File: src/rtl/mmu_iso_ctrl.sv
// Power-gating isolation controller for MMU match channels.
// Each channel clamps its outputs until power-good has settled.
module mmu_iso_ctrl #(
    parameter int NCH    = 2,
    parameter int DW     = 32,
    parameter int MW     = 16,
    parameter int SETTLE = 4
) (
    input  logic              clk,
    input  logic              rst,
    input  logic [NCH-1:0]    pg_mmu,
    input  logic [NCH-1:0]    pwr_off_req,
    input  logic [NCH-1:0]    err_clr,
    input  logic [NCH*DW-1:0] mtch_data,
    input  logic [NCH-1:0]    mtch_rslt,
    input  logic [NCH*MW-1:0] mmc_mtch_rslt,
    output logic [NCH*DW-1:0] iso_mtch_data,
    output logic [NCH-1:0]    iso_mtch_rslt,
    output logic [NCH*MW-1:0] iso_mmc_mtch_rslt,
    output logic [NCH-1:0]    iso_active,
    output logic [NCH-1:0]    pwr_off_ack,
    output logic [NCH-1:0]    pg_err
);

    localparam int CW = $clog2(SETTLE + 1);
    localparam logic [CW-1:0] CNT_LAST = CW'(SETTLE - 1);

    typedef enum logic [1:0] {
        ST_ISO    = 2'd0,
        ST_SETTLE = 2'd1,
        ST_RUN    = 2'd2
    } state_t;

    genvar i;
    generate
        for (i = 0; i < NCH; i++) begin : g_ch
            state_t          state_q;
            state_t          state_d;
            logic [CW-1:0]   cnt_q;
            logic [CW-1:0]   cnt_d;
            logic            err_q;
            logic            err_d;
            logic            en;

            // Channel state, settle counter and sticky error register.
            always_ff @(posedge clk) begin
                if (rst) begin
                    state_q <= ST_ISO;
                    cnt_q   <= '0;
                    err_q   <= 1'b0;
                end else begin
                    state_q <= state_d;
                    cnt_q   <= cnt_d;
                    err_q   <= err_d;
                end
            end

            // Next-state, settle counting and error set/clear decisions.
            always_comb begin
                state_d = state_q;
                cnt_d   = cnt_q;
                err_d   = err_q;
                unique case (state_q)
                    ST_ISO: begin
                        cnt_d = '0;
                        if (pg_mmu[i] && !pwr_off_req[i]) begin
                            state_d = ST_SETTLE;
                        end
                    end
                    ST_SETTLE: begin
                        if (!pg_mmu[i] || pwr_off_req[i]) begin
                            state_d = ST_ISO;
                            cnt_d   = '0;
                        end else if (cnt_q == CNT_LAST) begin
                            state_d = ST_RUN;
                            cnt_d   = '0;
                        end else begin
                            cnt_d = cnt_q + 1'b1;
                        end
                    end
                    ST_RUN: begin
                        cnt_d = '0;
                        if (!pg_mmu[i] || pwr_off_req[i]) begin
                            state_d = ST_ISO;
                        end
                    end
                    default: begin
                        state_d = ST_ISO;
                        cnt_d   = '0;
                    end
                endcase
                // A lost supply outranks a clear landing on the same edge;
                // an orderly power-off request masks the loss.
                if (err_clr[i]) begin
                    err_d = 1'b0;
                end
                if (state_q == ST_RUN && !pg_mmu[i] && !pwr_off_req[i]) begin
                    err_d = 1'b1;
                end
            end

            // Raw power-good gates the clamp so a supply drop isolates at once.
            assign en = (state_q == ST_RUN) & pg_mmu[i];

            assign iso_mtch_data[i*DW +: DW] =
                mtch_data[i*DW +: DW] & {DW{en}};
            assign iso_mmc_mtch_rslt[i*MW +: MW] =
                mmc_mtch_rslt[i*MW +: MW] & {MW{en}};
            assign iso_mtch_rslt[i] = mtch_rslt[i] & en;
            assign iso_active[i]    = ~en;
            assign pwr_off_ack[i]   = (state_q == ST_ISO);
            assign pg_err[i]        = err_q;
        end
    endgenerate

endmodule

File: config.mk
export PLATFORM = ihp-sg13g2
export DESIGN_NAME = mmu_iso_ctrl
export DESIGN_NICKNAME = d
export VERILOG_FILES = /design/src/rtl/mmu_iso_ctrl.sv
export SDC_FILE = /design/constraint.sdc
export NUM_CORES = 1
export LEC_CHECK = 0
export ABC_AREA = 1
export BUFFER_PORTS_ARGS = -buffer_cell sg13g2_buf_4
export CORE_MARGIN = 17
export CORE_UTILIZATION = 37
export CTS_CLUSTER_SIZE = 7
export DETAILED_ROUTE_END_ITERATION = 8
export PLACE_DENSITY = 0.9
export SLEW_MARGIN = 20
export SYNTH_ARGS = -nofsm -noshare
export SYNTH_HDL_FRONTEND = slang
export SYNTH_SLANG_ARGS = --single-unit
export TNS_END_PERCENT = 10
File: constraint.sdc
create_clock -name clk -period 0.8 [get_ports clk]
set_input_delay 0.08 -clock clk [delete_from_list [all_inputs] [get_ports clk]]
set_output_delay 0.08 -clock clk [all_outputs]
set_load 0.01 [all_outputs]
==> impl_metrics.tcl, run 1 <==
set metrics [dict create \
    status "complete, but fails checks" \
    violations "setup timing" \
    worst_pin_slew_ns 0.163 \
    start_kind "register" \
    wl_metal2_um 10700 \
    synth.avg_cell_area_sq_um 15.4 \
    endpoint_kind "output pin" \
    netlist_top_cells_area "nor2b_2 (44%), dfrbpq_1 (21%), buf_16 (16%)" \
    rsz0062_at_grt "yes" \
    cts_made_buffers 3 \
    drc 0 \
    n_antenna_cell 0 \
    post-route-period-util 1.26 \
    chipWidth_um 122 \
    place_ws_ns -0.0517 \
    synth_comb_area_leader "simple AND/OR/NAND/NOR gates" \
    dr_wl_metal3_um 3470 \
    final_cell_mix "buf_4 (192), nor2b_2 (98), buf_8 (39), tiehi (12)" \
    p_leak_uw 0.160 \
    synthMuxAreaShare 0 \
    root_buffer "buf_4" \
    ff2ff_setup_slack_ns -0.10 \
    synth_top_cell_area_share 0.438 \
    synthToLayoutAreaGrowth_pct 121 \
    first_pass_iters 4 \
    num-nets-final 531 \
    cts_max_path_buffers 2 \
    gr-total-overflow 0 \
    timing.fmax_ghz 0.992 \
    synth_area_sq_um 2840 \
    seq_area_frac_synth 0.207 \
    synth_xor_area_frac 0.0102 \
    drt_iter0_drc 190 \
    maxSlewHeadroom 0.935 \
    grt_pass1_wl_um 18400 \
    multi_input_area_sq_um 1660 \
    cts_num_sinks 12 \
    final_common_cell "buf_4" \
    netlist-cell-type-count 18 \
    place_inst 414 \
    cap_violations 0 \
    postRouteAntennaNets 0 \
    design.core.area_sq_um 7220 \
    syn_inst 184 \
    die-area_sq_um 14800 \
    crit_type "register to output pin" \
    setup_viol 111 \
    required_ns 0.72 \
    crit_fanout 5 \
    ios 210 \
    gr-usage-all-layers 0.120 \
    highest-signal-layer "Metal5" \
    ys_warn_count 1 \
    synth_seq_cells 12 \
    powerDensity_nw_per_um2 258 \
    cts_tree "done" \
    nWellTaps 0 \
    grt_pass1_vias 2039 \
    synth_compound_area_frac 0.0128 \
    hold_buffers 0 \
    yosysTopAreaCell "nor2b_2" \
    dieHeight_um 122 \
    drv_fanout 0 \
    stdcell_count 423 \
    insertion_delay_ns 0.17 \
    antenna_found_initial 0 \
    register_area_sq_um 593 \
    gp_congestion 0.454 \
    finalHoldViolCount 0 \
    start_util 0.393 \
    fill_cells 237 \
    min_period_ns 1.01 \
    cts.htree.levels 1 \
    ir_worst_vdd_mv 7.56 \
    wl_metal4_um 925 \
    clkTransAtPathRegs_ns 0.05 \
    worstPathArrival_ns 0.93 \
    min_path_type "primary input to register" \
    io_buffer_count 209 \
    finalPower_uw 1620 \
    rows 22 \
    wire_per_inst_um 35.7 \
    finalClockSkew_ns 0.00122 \
    setup_ws_ns -0.208 \
    vias 2190 \
    drive_above_1_share 0.839 \
    dp_hpwl_um 11500 \
    routed_wl_um 15100 \
    grt_max_degree 9 \
    viasPerCell 5.18 \
    report.final.slew_viol_count 0 \
    synth-simple-area-share 0.551 \
]
[worst paths after layout]
check | from | to | depth (start not counted)
worst max-delay path | g_ch[0].state_q[1] | iso_mtch_data[23] | 6
worst min-delay path | rst | g_ch[0].state_q[1] | 2
worst max register to register | g_ch[0].state_q[0] | g_ch[0].cnt_q[2] | 7
worst min register to register | g_ch[1].cnt_q[0] | g_ch[1].cnt_q[0] | 1
[critical path: stages (launching register included)]
cell	delay [ns]
dfrbpq_2	0.22
nand3_1	0.09
buf_4	0.10
buf_8	0.08
buf_2	0.09
nor2b_2	0.08
buf_8	0.09
[cells by family (layout without fill, tap and decap cells)]
logic type	count (synthesis)	after routing
buffers and inverters	28	256
DFF	12	12
and+or+nand+nor	137	137
AOI/OAI and AO/OA	4	4
other	1	12
xor gates and xnor gates	2	2
[cell usage after synthesis]
library cell,n
nand4_1,2
a21oi_1,4
nor2b_2,98
nand2b_1,2
inv_2,2
inv_1,7
nor2_2,2
buf_8,2
buf_16,10
dfrbpq_1,12
xnor2_1,2
inv_4,3
nor2_1,11
nand3_1,9
buf_1,4
nand2_1,12
nor3_1,1
tiehi,1
[sequential cells by signal, summed over array words and instances, names as in the netlist]
signal        flops
g_ch.cnt_q        6
g_ch.err_q        2
g_ch.state_q      4
[per-layer routing]
layer	track usage	vias up
Metal5	0	-
Metal2	0.405	1057
Metal3	0.111	106
Metal1	-	1025
Metal4	0.00257	2
[stage by stage]
stage	util	TNS (ns)	instance area [sq um]	hold WS, ns
6_report	0.869	-16.98	6280	0.0682
5_1_grt	0.869	-21.52	6280	0.0651
4_1_cts	0.836	-13.67	6040	0.0550
3_5_place_dp	0.791	-0.582	5710	0.235
3_3_place_gp	0.791	0	5710	0.230
2_1_floorplan	-	0	2920	0.133
[report_power, final]
group / total (uW) / internal [uW] / switching (uW)
logic: 522 / 427 / 95.2
registers: 821 / 817 / 3.95
clock network: 276 / 138 / 138
total: 1620 / 1380 / 237
[layout make-up]
class,instances,area share
inverters,12,0.0136
multi-input cells,143,0.265
clock buffers,3,0.00693
tie cells,12,0.0139
flip-flops and latches,12,0.0945
repair buffers,241,0.606
[timing repair]
item	CTS	global route
endpoints found under the setup margin	106	112
gates resized for setup	35	32
pin swaps	0	4
endpoints found under the hold margin	0	0
setup buffers	3	4
No activity file was read; power rests on OpenSTA's default activity.
==> run 2, diff against run 1 <==
--- a/config.mk
+++ b/config.mk
@@ -6,12 +6,13 @@
 export NUM_CORES = 1
 export LEC_CHECK = 0
 export ABC_AREA = 1
+export ABC_CLOCK_PERIOD_IN_PS = 800
 export BUFFER_PORTS_ARGS = -buffer_cell sg13g2_buf_4
 export CORE_MARGIN = 17
-export CORE_UTILIZATION = 37
+export CORE_UTILIZATION = 35
 export CTS_CLUSTER_SIZE = 7
 export DETAILED_ROUTE_END_ITERATION = 8
-export PLACE_DENSITY = 0.9
+export PLACE_DENSITY = 0.86
 export SLEW_MARGIN = 20
 export SYNTH_ARGS = -nofsm -noshare
 export SYNTH_HDL_FRONTEND = slang
==> impl_metrics.tcl, run 2 (synthesis results as in run 1) <==
set metrics [dict create \
    status "complete, but fails checks" \
    violations "setup timing" \
    dp_hpwl_um 10900 \
    maxSlewHeadroom 0.943 \
    setup_viol 101 \
    timing.fmax_ghz 1.01 \
    design.core.area_sq_um 7800 \
    postRouteAntennaNets 0 \
    cap_violations 0 \
    chipWidth_um 124 \
    dpl-instance-area_sq_um 5700 \
    endpoint_kind "output pin" \
    cts_max_path_buffers 2 \
    crit_top_cell "buf_8" \
    hold_slack_ns 0.0551 \
    n_antenna_cell 0 \
    hold_buffers 0 \
    largest_reg_flops 6 \
    antenna_found_initial 0 \
    p_leak_uw 0.186 \
    max_stage_delay_ns 0.20 \
    gr-usage-all-layers 0.104 \
    grt_pass1_vias 1971 \
    final_cell_mix "buf_4 (191), nor2b_2 (98), buf_8 (38), tiehi (12), nand2_1 (11)" \
    path_cells "inv_4 -> nand3_1 -> buf_4 -> buf_8 -> buf_8 -> nor2b_2 -> buf_8" \
    powerDensity_nw_per_um2 250 \
    wire_per_inst_um 30.0 \
    start_kind "register" \
    io_buffer_count 209 \
    routed_wl_um 12700 \
    ios 210 \
    cp_num_buf_inv 5 \
    finalPower_uw 1580 \
    critPathTopFamily "buffers and inverters" \
    rows 23 \
    slowest_stage "dfrbpq_2" \
    worst_pin_slew_ns 0.143 \
    gp_congestion 0.478 \
    rsz0062_at_grt "yes" \
    crit_type "register to output pin" \
    drt_iter0_drc 132 \
    utilization 0.807 \
    top_regs "g_ch.cnt_q: 6 flops, g_ch.state_q: 4 flops, g_ch.err_q: 2 flops" \
    clkTransAtPathRegs_ns 0.04 \
    place_inst 411 \
    cts_tree "done" \
    finalClockSkew_ns 0.000119 \
    required_ns 0.72 \
    num-nets-final 531 \
    drc 0 \
    nWellTaps 0 \
    cts.htree.levels 1 \
    ir_worst_vdd_mv 11.0 \
    final_common_cell "buf_4" \
    vias 1941 \
    setup_ws_ns -0.188 \
    cts_made_buffers 3 \
    viasPerCell 4.59 \
    stdcell_count 423 \
    grt_pass1_wl_um 16800 \
    start_util 0.364 \
    insertion_delay_ns 0.17 \
    cts_num_sinks 12 \
    min_period_ns 0.988 \
    crit_fanout 6 \
    dieHeight_um 124 \
    die-area_sq_um 15400 \
    first_pass_iters 4 \
    worstPathArrival_ns 0.91 \
    grt_max_degree 9 \
    drive_above_1_share 0.816 \
    finalHoldViolCount 0 \
    report.final.slew_viol_count 0 \
    post-route-period-util 1.23 \
    root_buffer "buf_4" \
    synthToLayoutAreaGrowth_pct 122 \
    gr-total-overflow 0 \
    largest-register "g_ch.cnt_q" \
    drv_fanout 0 \
    final_area_sq_um 6300 \
    min_path_type "primary input to register" \
]
run 2: cell type report:
cell class	instances	area [sq um]
fillers	330	1500
clock buffers	3	43.5
flip-flops and latches	12	593
multi-input cells	143	1640
inverters	12	85.3
repair buffers	241	3850
tie cells	12	87.1
run 2: worst paths after layout:
kind                 startpoint                 end  slack (ns)  cells after the start
max          g_ch[0].state_q[0]   iso_mtch_data[23]       -0.19                      7
min reg2reg    g_ch[0].cnt_q[2]    g_ch[0].cnt_q[2]        0.29                      2
max reg2reg  g_ch[0].state_q[0]    g_ch[0].cnt_q[1]           0                      5
min                         rst  g_ch[1].state_q[1]        0.06                      2
run 2: stage by stage:
stage / TNS [ns] / setup slack [ns]
final: -15.26 / -0.188
after global routing: -20.97 / -0.242
after CTS: -14.19 / -0.173
after detailed placement: -0.0164 / -0.00732
after global placement: 0 / 0.0261
after floorplan: 0 / 0.122
run 2: power by group:
group	switching [uW]	internal, uW	total [uW]
Sequential	3.30	818	822
Combinational	78.1	421	499
Clock	118	138	256
Total	200	1380	1580
run 2: repair_timing:
item	in CTS	in global routing
pin swaps	1	2
setup endpoints to repair	103	107
setup buffers	7	2
gates resized for setup	24	32
gates cloned	0	0
run 2: layer usage:
layer	wire [um]	global-route usage	vias to the layer above
Metal1	-	-	1026
Metal5	0	0	-
Metal4	172	0.00216	0
Metal3	2890	0.0995	24
Metal2	9610	0.349	891
run 2: worst reg2reg max path, delay by kind of cell (launching register included):
family / cells / stage delay [ns]
buf+inv: 1 / 0.10
flops: 1 / 0.20
simple gates: 4 / 0.37
==> run 3, diff against run 2 <==
--- a/config.mk
+++ b/config.mk
@@ -8,11 +8,13 @@
 export ABC_AREA = 1
 export ABC_CLOCK_PERIOD_IN_PS = 800
 export BUFFER_PORTS_ARGS = -buffer_cell sg13g2_buf_4
+export CELL_PAD_IN_SITES_DETAIL_PLACEMENT = 1
+export CELL_PAD_IN_SITES_GLOBAL_PLACEMENT = 1
 export CORE_MARGIN = 17
-export CORE_UTILIZATION = 35
+export CORE_UTILIZATION = 24
 export CTS_CLUSTER_SIZE = 7
 export DETAILED_ROUTE_END_ITERATION = 8
-export PLACE_DENSITY = 0.86
+export PLACE_DENSITY = 0.88
 export SLEW_MARGIN = 20
 export SYNTH_ARGS = -nofsm -noshare
 export SYNTH_HDL_FRONTEND = slang
==> impl_metrics.tcl, run 3 (synthesis results as in run 1) <==
set metrics [dict create \
    status "complete, but fails checks" \
    violations "setup timing" \
    report.final.slew_viol_count 0 \
    postRouteAntennaNets 0 \
    r2r_end "g_ch[0].cnt_q[1]" \
    largest_reg_flops 6 \
    insertion_delay_ns 0.17 \
    gr-usage-all-layers 0.0849 \
    antenna_found_initial 0 \
    design.core.area_sq_um 11500 \
    finalClockSkew_ns 0.000919 \
    drive_above_1_share 0.818 \
    worstPathArrival_ns 0.93 \
    root_buffer "buf_4" \
    grt_max_degree 9 \
    sequentialPowerShare 0.521 \
    place_inst 410 \
    die-area_sq_um 20400 \
    cap_violations 0 \
    p_clk_frac 0.160 \
    utilization 0.544 \
    comb_power_share 0.319 \
    drc 0 \
    cts_num_sinks 12 \
    worst_pin_slew_ns 0.168 \
    cts_max_path_buffers 2 \
    tns_ns -16.04 \
    top_regs "g_ch.cnt_q: 6 flops, g_ch.state_q: 4 flops, g_ch.err_q: 2 flops" \
    timing.fmax_ghz 0.986 \
    start_util 0.247 \
    switching_power_uw 200 \
    fill_cells 792 \
    ios 210 \
    p_int_uw 1380 \
    r2r-start "g_ch[0].state_q[1]" \
    post-route-period-util 1.27 \
    powerDensity_nw_per_um2 252 \
    maxSlewHeadroom 0.933 \
    wire_per_inst_um 32.9 \
    synthToLayoutAreaGrowth_pct 120 \
    num-nets-final 526 \
    min_path_type "primary input to register" \
    ir_worst_vdd_mv 8.14 \
    routed_wl_um 13800 \
    final_common_cell "buf_4" \
    dp_hpwl_um 12100 \
    crit_fanout 8 \
    chipWidth_um 143 \
    min_period_ns 1.01 \
    vias 1979 \
    endpoint_kind "output pin" \
    dieHeight_um 143 \
    ff2ff_setup_slack_ns -0.04 \
    setup_viol 105 \
    p_leak_uw 0.369 \
    grt_use_metal3 0.0820 \
    final_cell_mix "buf_4 (186), nor2b_2 (98), buf_8 (42), tiehi (12)" \
    drt_iter0_drc 125 \
    grt_pass1_vias 2027 \
    clkTransAtPathRegs_ns 0.04 \
    n_antenna_cell 0 \
    io_buffer_count 209 \
    viasPerCell 4.73 \
    finalPower_uw 1580 \
    gr-total-overflow 0 \
    cts_tree "done" \
    start_kind "register" \
    final_area_sq_um 6250 \
    setup_ws_ns -0.214 \
    largest-register "g_ch.cnt_q" \
    min-delay-start "rst" \
    rows 28 \
    drv_fanout 0 \
    required_ns 0.72 \
    stdcell_count 418 \
    swShare 0.127 \
    crit_type "register to output pin" \
    grt_pass1_wl_um 18000 \
    finalHoldViolCount 0 \
    rsz0062_at_grt "yes" \
    grt.metal4_usage 0.00274 \
    first_pass_iters 4 \
    cts.htree.levels 1 \
    r2r_cells 6 \
    cts_made_buffers 3 \
    gp_congestion 0.468 \
    top_usage_layer "Metal2" \
    metal2_usage 0.279 \
    dpl-instance-area_sq_um 5710 \
    holdPathEnd "g_ch[0].err_q" \
    nWellTaps 0 \
    whs_path_depth 2 \
]
[run 3: cell count changes in the layout (fill, tap and decap cells not counted)]
cell,before,now
buf_1,10,6
buf_16,3,2
buf_2,2,3
buf_4,191,186
buf_8,38,42
nor2_1,9,11
nor2_2,4,2
[run 3: critical path, stage by stage (launching register included)]
cell      delay [ns]
dfrbpq_2        0.20
inv_4           0.03
nand3_1         0.13
buf_8           0.14
buf_1           0.08
nor2b_2         0.09
buf_8           0.10
[run 3: layer usage]
layer   wire [um]  vias to the layer above  part of all wire
Metal3       3090                       25              0.22
Metal5          0                        -                 0
Metal1          -                     1018                 -
Metal4        239                        0             0.017
Metal2      10400                      936              0.76
[run 3: worst max-delay path by stage]
stage               cells after the start               start               endpoint
finish                                  6  g_ch[0].state_q[0]   iso_mmc_mtch_rslt[3]
global route                            6  g_ch[0].state_q[0]   iso_mmc_mtch_rslt[3]
CTS                                     6  g_ch[0].state_q[0]  iso_mmc_mtch_rslt[10]
floorplan                               4  g_ch[0].state_q[1]  iso_mmc_mtch_rslt[10]
global placement                        5  g_ch[1].state_q[0]      iso_mtch_data[42]
detailed placement                      5  g_ch[1].state_q[0]      iso_mtch_data[32]
[run 3: area by class of cell]
type | instances | area, sq um | area share
Clock buffer | 3 | 43.5 | 0.00697
Timing Repair Buffer | 236 | 3810 | 0.609
Tie cell | 12 | 87.1 | 0.0139
Multi-Input combinational cell | 143 | 1630 | 0.261
Inverter | 12 | 85.3 | 0.0136
Sequential cell | 12 | 593 | 0.0949
[run 3: power groups by stage]
stage | Combinational (uW) | Sequential (uW) | Clock, uW
global route | 526 | 821 | 288
floorplan | 197 | 830 | 0
finish | 503 | 822 | 253
detailed placement | 498 | 830 | 0
global placement | 490 | 830 | 0
CTS | 501 | 821 | 268
[run 3: per-stage QoR]
stage,hold WS [ns],worst slack (ns)
final,0.0544,-0.214
after CTS,0.0532,-0.206
after global placement,0.236,-0.0350
after global routing,0.0491,-0.294
after floorplan,0.133,0.122
after detailed placement,0.241,-0.0807
[run 3: timing repair]
action | CTS | global route
pin swaps | 1 | 1
setup buffers | 4 | 1
hold buffers | 0 | 0
resized for setup | 27 | 26
setup endpoints to repair | 104 | 110
